**src/rtl/am2910_stack_ctrl.sv**
```systemverilog
// am2910_stack_ctrl: return-address LIFO controller driving an external sync-read stack RAM.
// Define AM2910_STACK_FLAGS_EN to build the sticky ovf/unf flags (tied low otherwise).
module am2910_stack_ctrl #(
    parameter int WIDTH = 12,
    parameter int DEPTH = 8,
    parameter int AW    = 3
) (
    input  logic             clk,
    input  logic             rst,
    input  logic             push,
    input  logic             pop,
    input  logic             clear,
    input  logic [WIDTH-1:0] din,
    output logic             ready,
    output logic [WIDTH-1:0] tos,
    output logic             tos_valid,
    output logic [AW:0]      sp,
    output logic             full,
    output logic             empty,
    output logic             ovf,
    output logic             unf,
    output logic             mem_we,
    output logic [AW-1:0]    mem_addr,
    output logic [WIDTH-1:0] mem_din,
    input  logic [WIDTH-1:0] mem_dout
);

    typedef enum logic {IDLE, REFILL} state_t;

    localparam logic [AW:0]   SP_FULL  = (AW+1)'(DEPTH);
    localparam logic [AW:0]   SP_ONE   = (AW+1)'(1);
    localparam logic [AW-1:0] ADDR_TOP = AW'(DEPTH-1);

    state_t           state;
    logic [AW:0]      spReg;
    logic [WIDTH-1:0] tosReg;
    logic [AW-1:0]    addrHold;

    logic accept, isFull, isEmpty, spGe2;
    logic doPush, doReplace, doPop;
    logic [AW-1:0] topAddr, readAddr;

    assign accept    = (state == IDLE) && !clear;
    assign isFull    = (spReg == SP_FULL);
    assign isEmpty   = (spReg == '0);
    assign spGe2     = (spReg > SP_ONE);
    assign doReplace = accept && push && pop && !isEmpty;
    assign doPush    = accept && push && !doReplace;
    assign doPop     = accept && pop && !push;

    // Modulo-DEPTH arithmetic on the low bits gives the right slot even when sp==DEPTH.
    assign topAddr  = spReg[AW-1:0] - AW'(1);
    assign readAddr = spReg[AW-1:0] - AW'(2);

    assign mem_we  = !rst && (doPush || doReplace);
    assign mem_din = din;

    always_comb begin
        mem_addr = addrHold;
        if (rst)
            mem_addr = '0;
        else if (doReplace)
            mem_addr = topAddr;
        else if (doPush)
            mem_addr = isFull ? ADDR_TOP : spReg[AW-1:0];
        else if (doPop && spGe2)
            mem_addr = readAddr;
    end

    // Popping below two entries needs the new top fetched from RAM, hence the REFILL cycle.
    always_ff @(posedge clk or posedge rst) begin
        if (rst) begin
            state    <= IDLE;
            spReg    <= '0;
            tosReg   <= '0;
            addrHold <= '0;
        end else begin
            addrHold <= mem_addr;
            if (clear) begin
                state  <= IDLE;
                spReg  <= '0;
                tosReg <= '0;
            end else if (state == REFILL) begin
                tosReg <= mem_dout;
                state  <= IDLE;
            end else if (doReplace) begin
                tosReg <= din;
            end else if (doPush) begin
                tosReg <= din;
                if (!isFull)
                    spReg <= spReg + SP_ONE;
            end else if (doPop) begin
                if (spGe2) begin
                    spReg <= spReg - SP_ONE;
                    state <= REFILL;
                end else if (!isEmpty) begin
                    spReg  <= '0;
                    tosReg <= '0;
                end
            end
        end
    end

`ifdef AM2910_STACK_FLAGS_EN
    logic ovfReg, unfReg;

    always_ff @(posedge clk or posedge rst) begin
        if (rst) begin
            ovfReg <= 1'b0;
            unfReg <= 1'b0;
        end else if (clear) begin
            ovfReg <= 1'b0;
            unfReg <= 1'b0;
        end else begin
            if (doPush && isFull && !pop)
                ovfReg <= 1'b1;
            if (doPop && isEmpty)
                unfReg <= 1'b1;
        end
    end

    assign ovf = ovfReg;
    assign unf = unfReg;
`else
    assign ovf = 1'b0;
    assign unf = 1'b0;
`endif

    assign ready     = (state == IDLE);
    assign tos_valid = (state == IDLE) && !isEmpty;
    assign tos       = tosReg;
    assign sp        = spReg;
    assign full      = isFull;
    assign empty     = isEmpty;

endmodule
```
**config.mk**
```make
export PLATFORM = asap7
export DESIGN_NAME = am2910_stack_ctrl
export DESIGN_NICKNAME = d
export VERILOG_FILES = /design/src/rtl/am2910_stack_ctrl.sv
export SDC_FILE = /design/constraint.sdc
export NUM_CORES = 1
export LEC_CHECK = 0
export ABC_AREA = 0
export BUFFER_PORTS_ARGS = -buffer_cell BUFx3_ASAP7_75t_R
export CAP_MARGIN = 20
export CORE_AREA = 0.8 0.8 7.9 6.7
export CORNER = TC
export DETAILED_ROUTE_END_ITERATION = 6
export DIE_AREA = 0 0 8.7 7.5
export GPL_TIMING_DRIVEN = 1
export PLACE_DENSITY_LB_ADDON = 0.3
export SKIP_CTS_REPAIR_TIMING = 1
export SLEW_MARGIN = 20
export SYNTH_ARGS = -nofsm -noshare
export SYNTH_HDL_FRONTEND = slang
export SYNTH_SLANG_ARGS = --single-unit
```
**constraint.sdc**
```tcl
# times in ps, capacitances in fF
create_clock -name clk -period 465 [get_ports clk]
set_clock_uncertainty 20 [all_clocks]
set_input_delay 93 -clock clk [delete_from_list [all_inputs] [get_ports clk]]
set_output_delay 93 -clock clk [all_outputs]
set_load 5 [all_outputs]
```
**asap7_excerpts/config.mk**
```make
# Some lines of asap7/config.mk
# A value set with ?= is a default, which the design's own settings replace.
export DONT_USE_CELLS          = *x1p*_ASAP7* *xp*_ASAP7*
export DONT_USE_CELLS          += SDF* ICG*
export IO_PLACER_H             ?= M4
export IO_PLACER_V             ?= M5
export PLACE_DENSITY ?= 0.60
export MIN_ROUTING_LAYER       ?= M2
export MIN_CLK_ROUTING_LAYER   ?= M4
export MAX_ROUTING_LAYER       ?= M7
```
**asap7_excerpts/tech.lef**
```lef
# Some lines of asap7/lef/asap7_tech_1x_201209.lef
LAYER M2
  TYPE ROUTING ;
  DIRECTION HORIZONTAL ;
  WIDTH 0.018 ;
  PITCH 0.045 0.036 ;
END M2
LAYER M3
  TYPE ROUTING ;
  DIRECTION VERTICAL ;
  PITCH 0.036 ;
  WIDTH 0.018 ;
END M3
LAYER M4
  TYPE ROUTING ;
  DIRECTION HORIZONTAL ;
  PITCH 0.048 ;
  WIDTH 0.024 ;
END M4
LAYER M5
  TYPE ROUTING ;
  DIRECTION VERTICAL ;
  PITCH 0.048 ;
  WIDTH 0.024 ;
END M5
LAYER M6
  TYPE ROUTING ;
  DIRECTION HORIZONTAL ;
  PITCH 0.064 ;
  WIDTH 0.032 ;
END M6
LAYER M7
  TYPE ROUTING ;
  DIRECTION VERTICAL ;
  PITCH 0.064 ;
  WIDTH 0.032 ;
  TYPE ROUTING ;
  DIRECTION VERTICAL ;
END M7
# Some lines of asap7/lef/asap7sc7p5t_28_R_1x_220121a.lef
SITE asap7sc7p5t
  CLASS CORE ;
  SIZE 0.054 BY 0.270 ;
END asap7sc7p5t
```
**asap7_excerpts/setRC.tcl**
```tcl
# Some lines of asap7/setRC.tcl
# kohm/um and fF/um, for estimates until the routed wires are extracted.
set_layer_rc -layer M2 -resistance 4.62311E-02 -capacitance 1.84542E-01
set_layer_rc -layer M3 -resistance 3.63251E-02 -capacitance 1.53955E-01
set_layer_rc -layer M4 -resistance 2.03083E-02 -capacitance 1.89434E-01
set_layer_rc -layer M5 -resistance 1.93005E-02 -capacitance 1.71593E-01
set_layer_rc -layer M6 -resistance 1.18619E-02 -capacitance 1.76146E-01
set_layer_rc -layer M7 -resistance 1.25311E-02 -capacitance 1.47030E-01
set_wire_rc -signal -resistance 3.23151E-02 -capacitance 1.73323E-01
set_wire_rc -clock -resistance 5.13971E-02 -capacitance 1.44549E-01
```
**asap7_excerpts/cells.lib**
```liberty
/* Parts of the Liberty data used for synthesis and timing (excerpt, values as in the source).
   Cells: for some kinds of gate, the type with the most total area after synthesis (run 1). It also
   covers part of the worst setup path after synthesis (run 1). Delay tables are given for some arcs
   of that path, cut to the rows and columns near its slews and loads. Where several tables fit an
   arc's edges, the slowest sets its delay; tables that set no delay on this path are left out. The
   other tables are samples, cut to their first index points. Units and nominal conditions, the same
   in each file, are given once. Everything else is left out. */
/* asap7/lib/NLDM/asap7sc7p5t_AO_RVT_TT_nldm_211120.lib.gz */
library (asap7sc7p5t_AO_RVT_TT_nldm_211120) {
  delay_model : table_lookup;
  capacitive_load_unit (1,ff);
  leakage_power_unit : "1pW";
  time_unit : "1ps";
  voltage_unit : "1V";
  input_threshold_pct_fall : 50;
  input_threshold_pct_rise : 50;
  nom_temperature : 25;
  nom_voltage : 0.7;
  output_threshold_pct_fall : 50;
  output_threshold_pct_rise : 50;
  slew_lower_threshold_pct_fall : 10;
  slew_lower_threshold_pct_rise : 10;
  slew_upper_threshold_pct_fall : 90;
  slew_upper_threshold_pct_rise : 90;
  operating_conditions (PVT_0P7V_25C) {
    process : 1;
    temperature : 25;
    voltage : 0.7;
  }
  lu_table_template (delay_template_7x7_x1) {
    variable_1 : input_net_transition;
    variable_2 : total_output_net_capacitance;
  }
  power_lut_template (power_template_7x7_x1) {
    variable_1 : input_transition_time;
    variable_2 : total_output_net_capacitance;
  }
  cell (AO221x1_ASAP7_75t_R) {
    area : 0.1458;
    leakage_power () {
      value : 116.07;
    }
    pin (Y) {
      direction : output;
      function : "(A1 * A2) + (B1 * B2) + (C)";
      internal_power () {
        related_pin : "C";
        when : "(!A1 * !A2 * !B1 * !B2)";
        rise_power (power_template_7x7_x1) {
          index_1 ("5, 10");
          index_2 ("0.72, 1.44, 2.88");
          values ( \
            "0.0990244, 0.103006, 0.106744", \
            "0.0966452, 0.100456, 0.104457" \
          );
        }
      }
    }
    pin (A1) {
      direction : input;
      capacitance : 0.47191;
    }
    pin (A2) {
      direction : input;
      capacitance : 0.437606;
    }
    pin (B1) {
      direction : input;
      capacitance : 0.517836;
    }
    pin (B2) {
      direction : input;
      capacitance : 0.484954;
    }
    pin (C) {
      direction : input;
      capacitance : 0.481658;
    }
  }
  cell (AO32x1_ASAP7_75t_R) {
    area : 0.11664;
    pin (Y) {
      direction : output;
      function : "(A1 * A2 * A3) + (B1 * B2)";
      timing () {
        related_pin : "B1";
        timing_sense : positive_unate;
        timing_type : combinational;
        when : "(A1 * A2 * !A3 * B2)";
        cell_fall (delay_template_7x7_x1) {
          index_1 ("10, 20, 40, 80");
          index_2 ("0.72, 1.44");
          values ( \
            "29.5465, 33.0748", \
            "32.463, 35.9005", \
            "38.9899, 42.4135", \
            "48.9623, 52.5583" \
          );
        }
      }
    }
    pin (A1) {
      direction : input;
      capacitance : 0.502399;
    }
    pin (A2) {
      direction : input;
      capacitance : 0.416872;
    }
    pin (A3) {
      direction : input;
      capacitance : 0.465327;
    }
    pin (B1) {
      direction : input;
      capacitance : 0.443051;
    }
    pin (B2) {
      direction : input;
      capacitance : 0.401133;
    }
  }
}
/* asap7/lib/NLDM/asap7sc7p5t_INVBUF_RVT_TT_nldm_220122.lib.gz */
library (asap7sc7p5t_INVBUF_RVT_TT_nldm_211120) {
  lu_table_template (delay_template_7x7_x1) {
    variable_1 : input_net_transition;
    variable_2 : total_output_net_capacitance;
  }
  cell (BUFx2_ASAP7_75t_R) {
    area : 0.0729;
    leakage_power () {
      value : 136.426;
    }
    pin (Y) {
      direction : output;
      function : "A";
    }
    pin (A) {
      direction : input;
      capacitance : 0.534279;
    }
  }
  cell (BUFx4f_ASAP7_75t_R) {
    area : 0.11664;
    pin (Y) {
      direction : output;
      function : "A";
      timing () {
        related_pin : "A";
        timing_sense : positive_unate;
        timing_type : combinational;
        cell_rise (delay_template_7x7_x1) {
          index_1 ("5, 10");
          index_2 ("5.76, 11.52");
          values ( \
            "19.7201, 25.7617", \
            "21.4667, 27.5154" \
          );
        }
      }
    }
    pin (A) {
      direction : input;
      capacitance : 1.00419;
    }
  }
  cell (INVx1_ASAP7_75t_R) {
    area : 0.04374;
    pin (Y) {
      direction : output;
      function : "!A";
      timing () {
        related_pin : "A";
        timing_sense : negative_unate;
        timing_type : combinational;
        cell_fall (delay_template_7x7_x1) {
          index_1 ("10, 20");
          index_2 ("1.44, 2.88");
          values ( \
            "10.1596, 14.8368", \
            "13.3743, 18.4017" \
          );
        }
      }
    }
    pin (A) {
      direction : input;
      capacitance : 0.619928;
    }
  }
}
/* asap7/lib/NLDM/asap7sc7p5t_SEQ_RVT_TT_nldm_220123.lib */
library (asap7sc7p5t_SEQ_RVT_TT_nldm_220123) {
  power_lut_template (passive_power_template_7x1) {
    variable_1 : input_transition_time;
  }
  cell (DFFASRHQNx1_ASAP7_75t_R) {
    area : 0.37908;
    leakage_power () {
      value : 288.555;
    }
    pin (QN) {
      direction : output;
      function : "IQN";
    }
    pin (CLK) {
      direction : input;
      capacitance : 0.462899;
      internal_power () {
        when : "(!D * !RESETN * !SETN * !QN)";
        rise_power (passive_power_template_7x1) {
          index_1 ("5, 10, 20");
          values ( \
            "0.267014, 0.264108, 0.259228" \
          );
        }
      }
    }
    pin (D) {
      direction : input;
      capacitance : 0.561679;
    }
    pin (RESETN) {
      direction : input;
      capacitance : 0.73979;
    }
    pin (SETN) {
      direction : input;
      capacitance : 1.07945;
    }
    ff (IQN,IQNN) {
      clear : "!SETN";
      clocked_on : "CLK";
      next_state : "!D";
      preset : "!RESETN";
    }
  }
}
/* asap7/lib/NLDM/asap7sc7p5t_SIMPLE_RVT_TT_nldm_211120.lib.gz */
library (asap7sc7p5t_SIMPLE_RVT_TT_nldm_211120) {
  lu_table_template (delay_template_7x7_x1) {
    variable_1 : input_net_transition;
    variable_2 : total_output_net_capacitance;
  }
  cell (AND4x2_ASAP7_75t_R) {
    area : 0.11664;
    pin (Y) {
      direction : output;
      function : "(A * B * C * D)";
      timing () {
        related_pin : "B";
        timing_sense : positive_unate;
        timing_type : combinational;
        cell_rise (delay_template_7x7_x1) {
          index_1 ("5, 10, 20");
          index_2 ("2.88, 5.76, 11.52");
          values ( \
            "38.9979, 46.6861, 59.7203", \
            "40.0818, 47.7807, 60.8208", \
            "42.3004, 49.9744, 63.0118" \
          );
        }
      }
    }
    pin (A) {
      direction : input;
      capacitance : 0.594102;
    }
    pin (B) {
      direction : input;
      capacitance : 0.551155;
    }
    pin (C) {
      direction : input;
      capacitance : 0.548683;
    }
    pin (D) {
      direction : input;
      capacitance : 0.565816;
    }
  }
  cell (NAND2x1_ASAP7_75t_R) {
    area : 0.08748;
    pin (Y) {
      direction : output;
      function : "(!A) + (!B)";
      timing () {
        related_pin : "B";
        timing_sense : negative_unate;
        timing_type : combinational;
        cell_rise (delay_template_7x7_x1) {
          index_1 ("5, 10, 20");
          index_2 ("0.72, 1.44");
          values ( \
            "8.419, 11.4826", \
            "10.162, 13.1686", \
            "13.3084, 16.7799" \
          );
        }
      }
    }
    pin (A) {
      direction : input;
      capacitance : 0.990183;
    }
    pin (B) {
      direction : input;
      capacitance : 0.990331;
    }
  }
  cell (NOR2x1_ASAP7_75t_R) {
    area : 0.08748;
    leakage_power () {
      value : 82.0628;
    }
    pin (Y) {
      direction : output;
      function : "(!A * !B)";
    }
    pin (A) {
      direction : input;
      capacitance : 1.00136;
    }
    pin (B) {
      direction : input;
      capacitance : 1.01718;
    }
  }
  cell (OR5x1_ASAP7_75t_R) {
    area : 0.11664;
    pin (Y) {
      direction : output;
      function : "(A) + (B) + (C) + (D) + (E)";
      timing () {
        related_pin : "D";
        timing_sense : positive_unate;
        timing_type : combinational;
        cell_fall (delay_template_7x7_x1) {
          index_1 ("20, 40");
          index_2 ("2.88, 5.76");
          values ( \
            "59.6515, 71.5095", \
            "63.1926, 75.0521" \
          );
        }
      }
    }
    pin (A) {
      direction : input;
      capacitance : 0.516661;
    }
    pin (B) {
      direction : input;
      capacitance : 0.469667;
    }
    pin (C) {
      direction : input;
      capacitance : 0.468006;
    }
    pin (D) {
      direction : input;
      capacitance : 0.468636;
    }
    pin (E) {
      direction : input;
      capacitance : 0.505944;
    }
  }
}
```
# --- Word-level counts from Yosys, hierarchy flattened ---
# Cells that the tools add are included.
word_totals:
  regBits: 20
  inputBits: 29
  output_inout_bits: 38
  word_cells: 64
classes:
  addsub: 4
  order_cmp: 1
  n_eq_ne: 7
  muxes: 26
  bitwise: 1
  reduce_logical: 21
ops:
  columns: ["operator", "n"]
  rows:
  - ["2-to-1 mux 12 bit", 7]
  - ["2-to-1 mux 4 bit", 8]
  - ["2-to-1 mux 3 bit", 5]
  - ["logical AND 1 bit", 10]
  - ["!= test 5 x 3 -> 1 bit (second input constant)", 2]
  - ["2-to-1 mux 1 bit", 6]
  - ["logical NOT 1 bit", 5]
  - ["AND reduction 5 bit", 1]
  - ["nonzero test 5 bit", 1]
  - ["adder 4 x 1 -> 4 bit (second input constant)", 1]
  - ["== test 4 bit (second input constant)", 1]
  - ["greater-than comparator 4 x 1 -> 1 bit (second input constant)", 1]
  - ["logical NOT 4 bit", 1]
  - ["!= test 2 bit (second input constant)", 2]
  - ["!= test 4 x 2 -> 1 bit (second input constant)", 1]
  - ["subtractor 4 x 1 -> 4 bit (second input constant)", 1]
  - ["!= test 3 bit (second input constant)", 1]
  - ["AND reduction 3 bit", 1]
  - ["nonzero test 3 bit", 1]
  - ["subtractor 3 x 1 -> 3 bit (second input constant)", 1]
  - ["subtractor 3 x 2 -> 3 bit (second input constant)", 1]
  - ["logical OR 1 bit", 1]
  - ["inverter 1 bit", 1]

# --- Longest topological paths before layout ---
# Gate-level depths: netlist (run 1).
logic_depth:
  depth_word: 11
  ltp_mapped: 8

# --- Worst setup path after synthesis (run 1) ---
# No wires, ideal clock.
synth_path:
  kind: "input to output"
  from: "input port pop"
  to: "output port mem_addr[2]"
  arrival_time_ps: 286.5
  required_ps: 352.0
  path_slack_ps: 65.5
  cell_stages: 6
  cell_sequence: "BUFx4f > INVx1 > OR5x1 > AO32x1 > NAND2x1 > AND4x2"
synth_via:
  elab_chain_cells: 7
  elab_cells_between_ends: 11
  classes_between: "4 x mux; 7 x reduce/logical"
synth_rtl:
  columns: ["item", "line", "source"]
  rows:
  - ["start, declared", "11", "input logic pop,"]
  - ["logical AND 1 bit (on tied branches) (2 in series)", "49, 47", null]
  - ["logical AND 1 bit or logical NOT 1 bit (tied branches)", "66, 48", null]
  - ["2-to-1 mux 3 bit or logical AND 1 bit (tied branches)", "66, 48", null]
  - ["2-to-1 mux 3 bit", "64", "else if (doPush)"]
  - ["2-to-1 mux 3 bit *", "62", "else if (doReplace)"]
  - ["2-to-1 mux 3 bit *", "60", "if (rst)"]
  - ["end, declared", "23", "output logic [AW-1:0] mem_addr,"]
# Every way passes the cells marked *; elsewhere a longest branch is shown, timed or not.

# --- Final worst setup path (run 1) ---
layout_path:
  from: "register spReg[3] (netlist: sp[3])"
  to: "output port mem_addr[2]"
layout_via:
  elab_chain_cells: 8
  elab_cells_between_ends: 13
  classes_between: "1 x order compare; 1 x eq/ne; 5 x mux; 6 x reduce/logical"
layout_rtl:
  columns: ["item", "line", "source"]
  rows:
  - ["start, declared", "35", "logic [AW:0] spReg;"]
  - ["start signal, assigned", "91", "spReg <= spReg + SP_ONE;"]
  - ["start signal, assigned", "94", "spReg <= spReg - SP_ONE;"]
  - ["parallel branches: the longest is 6 deep, another holds greater-than comparator 4 x 1 -> 1 bit", null, null]
  - ["2-to-1 mux 3 bit *", "62", null]
  - ["2-to-1 mux 3 bit *", "60", null]
# Mark *: on every way between the ends.

# --- The excerpt's cells in the synthesized netlist (run 1) ---
synth_cells_by_type:
  columns: ["lib_cell", "n", "area_um2"]
  rows:
  - ["DFFASRHQNx1", 20, 7.582]
  - ["AO221x1", 13, 1.895]
  - ["NOR2x1", 16, 1.400]
  - ["BUFx2", 17, 1.239]
  - ["INVx1", 20, 0.875]
  - ["NAND2x1", 7, 0.612]
  - ["AO32x1", 3, 0.350]
  - ["AND4x2", 1, 0.117]
  - ["BUFx4f", 1, 0.117]
  - ["OR5x1", 1, 0.117]
  - ["other types (23)", 58, 6.022]
  - ["total", 157, 20.325]

# --- Worst setup path after synthesis (run 1), arc by arc ---
# No wires, ideal clock.
synth_path_start:
  kind: "input to output"
  port_arrival_ps: 93.0
synth_arcs:
  columns: ["lib_cell", "arc", "edge_in_out", "input_transition_ps", "load_fF", "arc_delay_ps", "t_out_ps"]
  rows:
  - ["BUFx4f", "A -> Y", "rise -> rise", 0.0, 6.34, 18.6, 111.6]
  - ["INVx1", "A -> Y", "rise -> fall", 17.9, 2.67, 16.9, 128.5]
  - ["OR5x1", "D -> Y", "fall -> fall", 21.3, 3.09, 60.7, 189.3]
  - ["AO32x1", "B1 -> Y", "fall -> fall", 32.9, 0.99, 38.0, 227.2]
  - ["NAND2x1", "B -> Y", "fall -> rise", 13.7, 0.55, 10.6, 237.8]
  - ["AND4x2", "B -> Y", "rise -> rise", 16.4, 5.56, 48.7, 286.5]
synth_path_end:
  arrival_time_ps: 286.5
  required_ps: 352.0
  path_slack_ps: 65.5

==> impl_metrics.prom, run 1 <==
# TYPE chip_impl_metric gauge
chip_impl_metric{name="worst_slew_pin_slew",unit="ps"} 135
chip_impl_info{name="rr_startpoint",value="state$_DFF_PP0_"} 1
chip_impl_metric{name="power.density",unit="mW/mm²"} 3540
chip_impl_metric{name="cts.path.max_buffers",unit=""} 2
chip_impl_metric{name="postRouteWirelength",unit="µm"} 423
chip_impl_metric{name="setup_viol",unit=""} 0
chip_impl_metric{name="total_of_warnings_raised_by_yosys",unit=""} 1
chip_impl_info{name="ys_top_cells_by_area",value="DFFASRHQNx1_ASAP7_75t_R, AO221x1_ASAP7_75t_R, NOR2x1_ASAP7_75t_R"} 1
chip_impl_metric{name="hold-worst-slack",unit="ps"} 24.3
chip_impl_metric{name="placement_rows",unit=""} 21
chip_impl_metric{name="power.share.switching",unit="%"} 39.7
chip_impl_metric{name="post_route_cells_drive_above_1_share",unit="%"} 41.5
chip_impl_metric{name="drc",unit=""} 0
chip_impl_metric{name="drt-vias-per-instance",unit=""} 6.40
chip_impl_metric{name="initial_core_util",unit="%"} 50.7
chip_impl_info{name="critPathKind",value="register to primary output"} 1
chip_impl_metric{name="sequential_cell_area",unit="µm²"} 7.58
chip_impl_metric{name="p_comb_share",unit="%"} 39.1
chip_impl_metric{name="area_growth",unit="%"} 30.3
chip_impl_metric{name="wirelength_m2",unit="µm"} 150
chip_impl_metric{name="numClockSinks",unit=""} 20
chip_impl_metric{name="avgRoutedWirePerCell",unit="µm"} 1.59
chip_impl_metric{name="placed_cells",unit=""} 263
chip_impl_metric{name="yosys_register_bits",unit=""} 20
chip_impl_metric{name="netSwitchingPower",unit="W"} 0.0000372
chip_impl_metric{name="synth.top_cell.area_share",unit="%"} 37.3
chip_impl_metric{name="grt_first_pass_wirelength",unit="µm"} 731
chip_impl_info{name="run_status",value="complete, no violations"} 1
chip_impl_metric{name="timing.final.ws_setup",unit="ps"} 14.9
chip_impl_metric{name="cp.required",unit="ps"} 352
chip_impl_metric{name="detail-route-antenna-nets",unit=""} 0
chip_impl_metric{name="grtUsagem4",unit="%"} 3.52
chip_impl_metric{name="cap_viol_max_count",unit=""} 0
chip_impl_info{name="worstSetupEndpointType",value="primary output"} 1
chip_impl_metric{name="worst-path-max-fanout",unit=""} 5
chip_impl_metric{name="die_w",unit="µm"} 8.70
chip_impl_metric{name="cellLeakagePower",unit="nW"} 21.9
chip_impl_metric{name="grt_max_degree",unit=""} 20
chip_impl_metric{name="grt_overflow",unit=""} 0
chip_impl_metric{name="timing.critical_path.arrival",unit="ps"} 337
chip_impl_metric{name="post-route-period-util",unit="%"} 96.8
chip_impl_metric{name="synthCells",unit=""} 157
chip_impl_metric{name="place_ws",unit="ps"} 38.9
chip_impl_metric{name="worst-r2r-cell-count",unit=""} 5
chip_impl_metric{name="place_congestion",unit=""} 0.505
chip_impl_metric{name="grtUsageTotal",unit="%"} 8.50
chip_impl_metric{name="timing.fmax",unit="MHz"} 2220
chip_impl_metric{name="setup_total_negative_slack",unit="ps"} 0
chip_impl_metric{name="coreArea",unit="µm²"} 40.1
chip_impl_metric{name="port_buffers",unit=""} 64
chip_impl_metric{name="num-nets-final",unit=""} 255
chip_impl_info{name="holdCritPathClass",value="input pin to async pin"} 1
chip_impl_metric{name="chip_height",unit="µm"} 7.50
chip_impl_metric{name="grt_use_m2",unit="%"} 18.9
chip_impl_metric{name="hold_violations",unit=""} 0
chip_impl_metric{name="p_clk_share",unit="%"} 22.5
chip_impl_metric{name="synth.distinct_cells",unit=""} 33
chip_impl_metric{name="post-dp-hpwl",unit="µm"} 336
chip_impl_metric{name="seq_power_share",unit="%"} 38.4
chip_impl_metric{name="vdd.ir_drop.worst",unit="mV"} 1.70
chip_impl_metric{name="total_internal_power",unit="W"} 0.0000565
chip_impl_metric{name="max-slew-margin-rel",unit="%"} 57.8
chip_impl_metric{name="post_synth_instance_area",unit="µm²"} 20.3
chip_impl_metric{name="htreeDepth",unit=""} 1
chip_impl_metric{name="detail_route.first_pass.iterations",unit=""} 4
chip_impl_metric{name="grt_pass1_vias",unit=""} 1686
chip_impl_info{name="global_route.peak_usage_layer",value="M2"} 1
chip_impl_metric{name="clk_latency",unit="ps"} 46
chip_impl_metric{name="period_minus_slack",unit="ps"} 450
chip_impl_metric{name="groute.layer.m3.usage",unit="%"} 16.3
chip_impl_info{name="critical_path.reg2reg.endpoint",value="sp[0]$_DFFE_PP0P_"} 1
chip_impl_info{name="grt_setup_unrepaired",value="no"} 1
chip_impl_metric{name="multi_input_gate_area_in_the_final_layout",unit="µm²"} 9.37
chip_impl_metric{name="detailedRoute.firstIterationViolations",unit=""} 49
chip_impl_info{name="root_buffer",value="BUFx2_ASAP7_75t_R"} 1
chip_impl_metric{name="antenna_cells_inserted",unit=""} 0
chip_impl_metric{name="routed-wl-m4",unit="µm"} 52
chip_impl_metric{name="io-pin-count",unit=""} 67
chip_impl_metric{name="finalMaxSlewViolations",unit=""} 0
chip_impl_metric{name="reg_to_reg_slack_setup",unit="ps"} 153
chip_impl_metric{name="m3_length",unit="µm"} 195
chip_impl_metric{name="fill_cells",unit=""} 236
chip_impl_metric{name="cts.clk_slew.worst_paths",unit="ps"} 32
chip_impl_metric{name="final_cells",unit=""} 266
chip_impl_info{name="tritoncts",value="built"} 1
chip_impl_metric{name="num_cts_buffers",unit=""} 3
chip_impl_info{name="biggest_area_consumer_among_synthesized_cells",value="DFFASRHQNx1_ASAP7_75t_R"} 1
chip_impl_metric{name="synth.avg_cell_area",unit="µm²"} 0.129
chip_impl_metric{name="yosysSeqAreaShare",unit="%"} 37.3
chip_impl_metric{name="fp.dieArea",unit="µm²"} 65.3
chip_impl_info{name="worst_setup_path_start_kind",value="register"} 1
chip_impl_metric{name="via_count",unit=""} 1702
## cell families (layout without fill, tap and decap cells)
| kind of cell | Yosys count | count (layout) | share of synthesized area, % |
|---|---|---|---|
| flops | 20 | 20 | 37.3 |
| compound gates | 35 | 35 | 21.4 |
| buf+inv | 49 | 96 | 16.1 |
| xor+xnor | 4 | 4 | 3.16 |
| simple gates | 47 | 47 | 21.6 |
| other cells | 2 | 22 | 0.430 |
## cells in the mapped netlist (all sizes together)
library cell,count
AND3,3
OR2,4
OA21,2
NAND3,1
AO22,1
AND4,4
AOI21,1
AO32,3
OA211,3
OR4,2
AO21,6
OR3,6
AND2,2
DFFASRHQN,20
AO221,13
NOR2,16
OAI21,5
INV,25
AOI211,1
XOR2,1
TIEHI,1
BUF,24
TIELO,1
NOR3,1
OR5,1
XNOR2,3
NAND2,7
## area by class of cell
| class | count | share of cell area, % |
|---|---|---|
| multi-input cells | 86 | 35.4 |
| flip-flops and latches | 20 | 28.6 |
| repair buffers | 68 | 22.5 |
| well taps | 42 | 4.63 |
| inverters | 25 | 4.41 |
| tie cells | 22 | 3.63 |
| clock buffers | 3 | 0.826 |
## flip-flops by register name, indices dropped and copies added (netlist names)
signal	count
addrHold	3
tos	12
sp	4
state	1
## how the worst max path moves through the flow
stage	startpoint	end	slack, ps	cells past startpoint
final	sp[3]$_DFFE_PP0P_	mem_addr[2]	15	6
after global routing	sp[3]$_DFFE_PP0P_	mem_addr[2]	8	6
after CTS	sp[3]$_DFFE_PP0P_	mem_addr[2]	15	6
after detailed placement	pop	mem_addr[2]	39	7
after global placement	pop	mem_addr[2]	40	7
after floorplan	pop	mem_addr[2]	66	6
## through the flow
step,cell area [µm²],power [W],util [%]
2_1_floorplan,21.2,0.0000628,-
3_3_place_gp,26.3,0.0000735,65.5
3_5_place_dp,26.3,0.0000737,65.5
4_1_cts,26.5,0.0000942,66.0
5_1_grt,26.5,0.0000972,66.0
6_report,26.5,0.0000937,66.0
## worst max-delay path, cell delays in order, from the launching register on
cell	delay, ps
DFFASRHQNx1_ASAP7_75t_R	86
AND3x1_ASAP7_75t_R	29
OR5x1_ASAP7_75t_R	62
AO32x1_ASAP7_75t_R	40
NAND2x1_ASAP7_75t_R	11
AND4x2_ASAP7_75t_R	37
BUFx3_ASAP7_75t_R	25
## cell usage in the layout, fill, tap and decap left out, types with 2 or more instances in the layout
cell type                count
BUFx3_ASAP7_75t_R           68
INVx1_ASAP7_75t_R           20
DFFASRHQNx1_ASAP7_75t_R     20
TIEHIx1_ASAP7_75t_R         20
NOR2x1_ASAP7_75t_R          16
AO221x1_ASAP7_75t_R         13
NAND2x1_ASAP7_75t_R          7
OR3x1_ASAP7_75t_R            6
INVx2_ASAP7_75t_R            5
AO21x1_ASAP7_75t_R           5
OAI21x1_ASAP7_75t_R          5
OR2x2_ASAP7_75t_R            4
AND3x1_ASAP7_75t_R           3
AND4x1_ASAP7_75t_R           3
AO32x1_ASAP7_75t_R           3
XNOR2x2_ASAP7_75t_R          3
OA211x2_ASAP7_75t_R          3
BUFx2_ASAP7_75t_R            3
OA21x2_ASAP7_75t_R           2
OR4x1_ASAP7_75t_R            2
AND2x2_ASAP7_75t_R           2
TIELOx1_ASAP7_75t_R          2
## layer usage
metal	part of all wire, %	up-vias
M6	0	0
M3	46	142
M1	-	630
M2	35	886
M4	12	44
M7	0	-
M5	5.9	0
## power by group through the flow
stage / registers (W) / clock network [W] / logic (W)
after detailed placement: 0.0000371 / 0 / 0.0000366
after global placement: 0.0000370 / 0 / 0.0000365
final: 0.0000360 / 0.0000211 / 0.0000366
after CTS: 0.0000360 / 0.0000215 / 0.0000367
after floorplan: 0.0000366 / 0 / 0.0000262
after global routing: 0.0000362 / 0.0000226 / 0.0000384
Power figures use the tool's default switching activity.
==> run 2, diff against run 1 <==
CORE_AREA = 1 1 8 6.8   (was 0.8 0.8 7.9 6.7)
CTS_BUF_LIST = BUFx8_ASAP7_75t_R   (was default)
DIE_AREA = 0 0 9 7.8   (was 0 0 8.7 7.5)
==> impl_metrics.prom, run 2 (synthesis gave the netlist of run 1 again) <==
# TYPE chip_impl_metric gauge
chip_impl_info{name="run_status",value="complete, no violations"} 1
chip_impl_metric{name="timing.final.ws_setup",unit="ps"} 19.6
chip_impl_metric{name="grtUsageTotal",unit="%"} 7.62
chip_impl_metric{name="coreArea",unit="µm²"} 39.5
chip_impl_metric{name="largest_reg_flops",unit=""} 12
chip_impl_metric{name="reg_to_reg_slack_setup",unit="ps"} 153
chip_impl_metric{name="cts.clk_slew.worst_paths",unit="ps"} 14
chip_impl_info{name="critPathKind",value="register to primary output"} 1
chip_impl_metric{name="finalInstanceArea",unit="µm²"} 26.8
chip_impl_info{name="tritoncts",value="built"} 1
chip_impl_info{name="root_buffer",value="BUFx8_ASAP7_75t_R"} 1
chip_impl_metric{name="grt_first_pass_wirelength",unit="µm"} 697
chip_impl_metric{name="area_growth",unit="%"} 31.8
chip_impl_metric{name="postRouteWirelength",unit="µm"} 428
chip_impl_metric{name="power.density",unit="mW/mm²"} 4100
chip_impl_metric{name="worst_slew_pin_slew",unit="ps"} 137
chip_impl_metric{name="io-pin-count",unit=""} 67
chip_impl_info{name="worst_setup_path_start_kind",value="register"} 1
chip_impl_metric{name="grt_overflow",unit=""} 0
chip_impl_metric{name="total_internal_power",unit="W"} 0.0000721
chip_impl_metric{name="placement_rows",unit=""} 21
chip_impl_metric{name="initial_core_util",unit="%"} 51.5
chip_impl_metric{name="timing.critical_path.arrival",unit="ps"} 332
chip_impl_metric{name="grt_max_degree",unit=""} 22
chip_impl_metric{name="avgRoutedWirePerCell",unit="µm"} 1.61
chip_impl_info{name="layout.cells.most_common",value="BUFx3_ASAP7_75t_R"} 1
chip_impl_metric{name="netSwitchingPower",unit="W"} 0.0000377
chip_impl_info{name="holdCritPathClass",value="input pin to async pin"} 1
chip_impl_info{name="final_cell_mix",value="BUFx3_ASAP7_75t_R, INVx1_ASAP7_75t_R, DFFASRHQNx1_ASAP7_75t_R, TIEHIx1_ASAP7_75t_R, NOR2x1_ASAP7_75t_R"} 1
chip_impl_metric{name="cts.path.max_buffers",unit=""} 2
chip_impl_metric{name="p_clk_share",unit="%"} 33.5
chip_impl_metric{name="post_route_cells_drive_above_1_share",unit="%"} 41.5
chip_impl_metric{name="clk_latency",unit="ps"} 44
chip_impl_metric{name="detail-route-antenna-nets",unit=""} 0
chip_impl_metric{name="numClockSinks",unit=""} 20
chip_impl_metric{name="setup_total_negative_slack",unit="ps"} 0
chip_impl_metric{name="drt-vias-per-instance",unit=""} 6.29
chip_impl_metric{name="p_comb_share",unit="%"} 33.4
chip_impl_metric{name="power.share.switching",unit="%"} 34.3
chip_impl_metric{name="setup_viol",unit=""} 0
chip_impl_metric{name="port_buffers",unit=""} 64
chip_impl_metric{name="m3_length",unit="µm"} 195
chip_impl_metric{name="via_count",unit=""} 1673
chip_impl_metric{name="finalMaxSlewViolations",unit=""} 0
chip_impl_info{name="grt_setup_unrepaired",value="no"} 1
chip_impl_metric{name="post-route-period-util",unit="%"} 95.8
chip_impl_metric{name="hold_violations",unit=""} 0
chip_impl_metric{name="num-nets-final",unit=""} 255
chip_impl_metric{name="seq_power_share",unit="%"} 33.1
chip_impl_metric{name="antenna_cells_inserted",unit=""} 0
chip_impl_metric{name="cap_viol_max_count",unit=""} 0
chip_impl_metric{name="num_cts_buffers",unit=""} 3
chip_impl_metric{name="place_area",unit="µm²"} 26.3
chip_impl_metric{name="chip_height",unit="µm"} 7.80
chip_impl_metric{name="vdd.ir_drop.worst",unit="mV"} 2.69
chip_impl_info{name="rr_startpoint",value="state$_DFF_PP0_"} 1
chip_impl_metric{name="detail_route.first_pass.iterations",unit=""} 4
chip_impl_info{name="critical_path.reg2reg.endpoint",value="sp[0]$_DFFE_PP0P_"} 1
chip_impl_metric{name="htreeDepth",unit=""} 1
chip_impl_metric{name="routed-wl-m4",unit="µm"} 53
chip_impl_metric{name="final_cells",unit=""} 266
chip_impl_metric{name="timing.fmax",unit="MHz"} 2250
chip_impl_metric{name="placed_cells",unit=""} 263
chip_impl_metric{name="max-slew-margin-rel",unit="%"} 57.1
chip_impl_metric{name="detailedRoute.firstIterationViolations",unit=""} 56
chip_impl_metric{name="period_minus_slack",unit="ps"} 445
chip_impl_metric{name="cellLeakagePower",unit="nW"} 22.4
chip_impl_metric{name="fp.dieArea",unit="µm²"} 70.2
chip_impl_metric{name="wirelength_m2",unit="µm"} 144
chip_impl_metric{name="cp.required",unit="ps"} 352
chip_impl_metric{name="drc",unit=""} 0
chip_impl_metric{name="die_w",unit="µm"} 9
chip_impl_metric{name="grt_pass1_vias",unit=""} 1632
chip_impl_metric{name="worst-r2r-cell-count",unit=""} 5
chip_impl_metric{name="place_congestion",unit=""} 0.513
chip_impl_metric{name="place_ws",unit="ps"} 37.1
chip_impl_metric{name="worst-path-max-fanout",unit=""} 5
chip_impl_info{name="worstSetupEndpointType",value="primary output"} 1
chip_impl_metric{name="post-dp-hpwl",unit="µm"} 345
## run 2: changes by cell type in the layout (fill, tap and decap cells not counted)
cell | before | now
BUFx8_ASAP7_75t_R | 0 | 3
BUFx2_ASAP7_75t_R | 3 | 0
## run 2: per-layer routing
metal | vias to the layer above | part of all wire (%) | track usage [%]
M4 | 50 | 12 | 3.52
M1 | 630 | - | -
M2 | 845 | 34 | 16.7
M3 | 148 | 46 | 14.7
M5 | 0 | 7.9 | 2.67
M6 | 0 | 0 | 0
M7 | - | 0 | 0
## run 2: worst max path at each step
stage                     slack, ps               from     endpoint
after floorplan                  66                pop  mem_addr[2]
after global placement           40                pop  mem_addr[2]
after detailed placement         37                pop  mem_addr[2]
after CTS                        21  sp[3]$_DFFE_PP0P_  mem_addr[2]
after global routing             13  sp[3]$_DFFE_PP0P_  mem_addr[2]
final                            20  sp[3]$_DFFE_PP0P_  mem_addr[2]
## run 2: final cells by class
| type | instances | area [µm²] |
|---|---|---|
| sequential | 20 | 7.58 |
| timing repair buffer | 68 | 5.95 |
| fill | 232 | 12.7 |
| multi-input combinational | 86 | 9.37 |
| clock buffer | 3 | 0.525 |
| tie | 22 | 0.962 |
| tap | 42 | 1.22 |
| inverter | 25 | 1.17 |
## run 2: stage by stage
stage | hold slack, ps | utilization (%) | power [W]
3_3_place_gp | 55.7 | 66.5 | 0.0000735
5_1_grt | 25.6 | 67.8 | 0.000113
3_5_place_dp | 55.5 | 66.5 | 0.0000737
2_1_floorplan | 57.1 | - | 0.0000628
6_report | 26.3 | 67.8 | 0.000110
4_1_cts | 26.7 | 67.8 | 0.000110
## run 2: worst max-delay path, cell delays in order, from the launching register on
cell	delay, ps
DFFASRHQNx1_ASAP7_75t_R	81
AND3x1_ASAP7_75t_R	30
OR5x1_ASAP7_75t_R	62
AO32x1_ASAP7_75t_R	40
NAND2x1_ASAP7_75t_R	11
AND4x2_ASAP7_75t_R	37
BUFx3_ASAP7_75t_R	25
## run 2: power groups by stage
stage / Sequential, W / Combinational, W / Clock, W
floorplan: 0.0000366 / 0.0000262 / 0
global placement: 0.0000370 / 0.0000365 / 0
detailed placement: 0.0000371 / 0.0000366 / 0
CTS: 0.0000364 / 0.0000367 / 0.0000372
global route: 0.0000365 / 0.0000380 / 0.0000390
finish: 0.0000364 / 0.0000366 / 0.0000368
==> run 3, diff against run 2 <==
==> constraint.sdc (replaced) <==
# times in ps, capacitances in fF
create_clock -name clk -period 465 [get_ports clk]
set_clock_uncertainty 20 [all_clocks]
set_input_delay 69.75 -clock clk [delete_from_list [all_inputs] [get_ports clk]]
set_output_delay 69.75 -clock clk [all_outputs]
set_load 5 [all_outputs]
==> impl_metrics.prom, run 3 (synthesis gave the netlist of run 1 again) <==
# TYPE chip_impl_metric gauge
chip_impl_metric{name="timing.critical_path.arrival",unit="ps"} 331
chip_impl_metric{name="initial_core_util",unit="%"} 51.5
chip_impl_info{name="critPathKind",value="register to primary output"} 1
chip_impl_metric{name="max-slew-margin-rel",unit="%"} 58.2
chip_impl_info{name="crit_path_cell_trace",value="AND3x1, OR5x1, AO32x1, NAND2x1, AND4x2, BUFx3"} 1
chip_impl_metric{name="wirelength_m2",unit="µm"} 139
chip_impl_metric{name="numClockSinks",unit=""} 20
chip_impl_info{name="run_status",value="complete, no violations"} 1
chip_impl_metric{name="hold_violations",unit=""} 0
chip_impl_metric{name="sequential_cell_area",unit="µm²"} 7.58
chip_impl_metric{name="routed-wl-m4",unit="µm"} 52
chip_impl_metric{name="period_minus_slack",unit="ps"} 421
chip_impl_info{name="holdCritPathClass",value="input pin to register"} 1
chip_impl_metric{name="holdPathStages",unit=""} 2
chip_impl_metric{name="post_route_cells_drive_above_1_share",unit="%"} 41.5
chip_impl_metric{name="power.density",unit="mW/mm²"} 4090
chip_impl_info{name="final_cell_mix",value="BUFx3_ASAP7_75t_R, INVx1_ASAP7_75t_R, DFFASRHQNx1_ASAP7_75t_R, TIEHIx1_ASAP7_75t_R, NOR2x1_ASAP7_75t_R"} 1
chip_impl_metric{name="vdd.ir_drop.worst",unit="mV"} 1.74
chip_impl_metric{name="worst_slew_pin_slew",unit="ps"} 134
chip_impl_metric{name="grt_overflow",unit=""} 0
chip_impl_metric{name="clk_latency",unit="ps"} 44
chip_impl_metric{name="m3_length",unit="µm"} 199
chip_impl_metric{name="cts.clk_slew.worst_paths",unit="ps"} 15
chip_impl_metric{name="seq_power_share",unit="%"} 33.2
chip_impl_metric{name="post-dp-hpwl",unit="µm"} 348
chip_impl_metric{name="num_cts_buffers",unit=""} 3
chip_impl_metric{name="grt_max_degree",unit=""} 24
chip_impl_metric{name="reg_to_reg_slack_setup",unit="ps"} 158
chip_impl_metric{name="worst-r2r-cell-count",unit=""} 6
chip_impl_metric{name="cellLeakagePower",unit="nW"} 22.4
chip_impl_info{name="worstSetupEndpointType",value="primary output"} 1
chip_impl_metric{name="cp.required",unit="ps"} 375
chip_impl_metric{name="htreeDepth",unit=""} 1
chip_impl_metric{name="path_depth",unit=""} 6
chip_impl_metric{name="detailedRoute.firstIterationViolations",unit=""} 63
chip_impl_metric{name="netSwitchingPower",unit="W"} 0.0000375
chip_impl_metric{name="postRouteWirelength",unit="µm"} 427
chip_impl_info{name="worst_setup_path_start_kind",value="register"} 1
chip_impl_metric{name="port_buffers",unit=""} 64
chip_impl_metric{name="timing.fmax",unit="MHz"} 2380
chip_impl_metric{name="via_count",unit=""} 1687
chip_impl_metric{name="worst-path-max-fanout",unit=""} 5
chip_impl_metric{name="fp.dieArea",unit="µm²"} 70.2
chip_impl_metric{name="timing.final.ws_setup",unit="ps"} 44.1
chip_impl_metric{name="fill_cells",unit=""} 229
chip_impl_metric{name="coreArea",unit="µm²"} 39.5
chip_impl_metric{name="cap_viol_max_count",unit=""} 0
chip_impl_info{name="root_buffer",value="BUFx8_ASAP7_75t_R"} 1
chip_impl_metric{name="drc",unit=""} 0
chip_impl_metric{name="antenna_cells_inserted",unit=""} 0
chip_impl_info{name="grt_setup_unrepaired",value="no"} 1
chip_impl_metric{name="setup_viol",unit=""} 0
chip_impl_metric{name="p_comb_share",unit="%"} 33.4
chip_impl_metric{name="grtUsageTotal",unit="%"} 7.85
chip_impl_info{name="layout.cells.most_common",value="BUFx3_ASAP7_75t_R"} 1
chip_impl_metric{name="crit_buf_inv",unit=""} 1
chip_impl_metric{name="grt_pass1_vias",unit=""} 1682
chip_impl_info{name="cpMaxStageDelayCell",value="DFFASRHQNx1_ASAP7_75t_R"} 1
chip_impl_info{name="critical_path.startpoint",value="sp[3]$_DFFE_PP0P_"} 1
chip_impl_metric{name="chip_height",unit="µm"} 7.80
chip_impl_metric{name="cts.path.max_buffers",unit=""} 2
chip_impl_metric{name="grt_first_pass_wirelength",unit="µm"} 699
chip_impl_metric{name="area_growth",unit="%"} 31.8
chip_impl_metric{name="avgRoutedWirePerCell",unit="µm"} 1.61
chip_impl_info{name="tritoncts",value="built"} 1
chip_impl_metric{name="die_w",unit="µm"} 9
chip_impl_metric{name="power.share.switching",unit="%"} 34.2
chip_impl_metric{name="placement_rows",unit=""} 21
chip_impl_metric{name="post-route-period-util",unit="%"} 90.5
chip_impl_metric{name="place_congestion",unit=""} 0.520
chip_impl_metric{name="setup_total_negative_slack",unit="ps"} 0
chip_impl_metric{name="num-nets-final",unit=""} 255
chip_impl_info{name="critical_path.top_delay_family",value="simple AND/OR/NAND/NOR gates"} 1
chip_impl_metric{name="detail-route-antenna-nets",unit=""} 0
chip_impl_metric{name="detail_route.first_pass.iterations",unit=""} 5
chip_impl_metric{name="finalMaxSlewViolations",unit=""} 0
chip_impl_info{name="hold_start",value="rst"} 1
chip_impl_metric{name="multi_input_gate_area_in_the_final_layout",unit="µm²"} 9.37
chip_impl_metric{name="p_clk_share",unit="%"} 33.4
chip_impl_metric{name="drt-vias-per-instance",unit=""} 6.34
chip_impl_metric{name="cpPeakStageDelay",unit="ps"} 80
chip_impl_metric{name="largest_reg_flops",unit=""} 12
chip_impl_metric{name="total_internal_power",unit="W"} 0.0000721
chip_impl_metric{name="place_ws",unit="ps"} 83.8
chip_impl_info{name="rr_startpoint",value="sp[1]$_DFFE_PP0P_"} 1
chip_impl_metric{name="io-pin-count",unit=""} 67
==> run 3: cell counts in the layout (fill, tap and decap cells not counted) <==
No cell type changed its count.
==> run 3: routing by layer <==
layer,part of all wire [%],vias to the layer above,track usage (%)
M7,0,-,0
M1,-,630,-
M5,8.4,0,3.11
M6,0,0,0
M3,47,144,15.0
M2,33,861,16.6
M4,12,52,4.12
==> run 3: per-stage QoR <==
stage	cell area (µm²)	utilization (%)	total power [W]	hold slack (ps)	instances
4_1_cts	26.8	67.8	0.000110	14.1	266
3_5_place_dp	26.3	66.5	0.0000737	57.6	263
3_3_place_gp	26.3	66.5	0.0000736	58.9	263
6_report	26.8	67.8	0.000110	14.2	266
5_1_grt	26.8	67.8	0.000113	13.3	266
2_1_floorplan	21.2	-	0.0000628	57.1	177
==> run 3: area by class of cell <==
class                   instances  share of cell area [%]
tie cells                      22                    3.59
multi-input cells              86                    35.0
well taps                      42                    4.57
inverters                      25                    4.35
clock buffers                   3                    1.96
flip-flops and latches         20                    28.3
repair buffers                 68                    22.2
==> run 3: final timing paths <==
check	endpoint
worst max register to register	tos[10]$_DFFE_PP0P_
worst min-delay path	addrHold[1]$_DFF_PP0_
worst min register to register	addrHold[1]$_DFF_PP0_
min in group asynchronous	addrHold[0]$_DFF_PP0_
max in group asynchronous	sp[2]$_DFFE_PP0P_
worst max-delay path	mem_addr[2]
==> run 3: worst register-to-register path, stage by stage, from the launching register on <==
cell and delay (ps):
DFFASRHQNx1_ASAP7_75t_R 60, BUFx3_ASAP7_75t_R 33, INVx2_ASAP7_75t_R 18, OR3x1_ASAP7_75t_R 40, OAI21x1_ASAP7_75t_R 69, NOR2x1_ASAP7_75t_R 29, AO221x1_ASAP7_75t_R 35
==> run 3: power groups by stage <==
stage | Combinational (W) | Clock (W) | Sequential (W)
global route | 0.0000380 | 0.0000389 | 0.0000365
finish | 0.0000366 | 0.0000366 | 0.0000364
floorplan | 0.0000262 | 0 | 0.0000366
detailed placement | 0.0000366 | 0 | 0.0000371
CTS | 0.0000367 | 0.0000371 | 0.0000364
global placement | 0.0000366 | 0 | 0.0000370
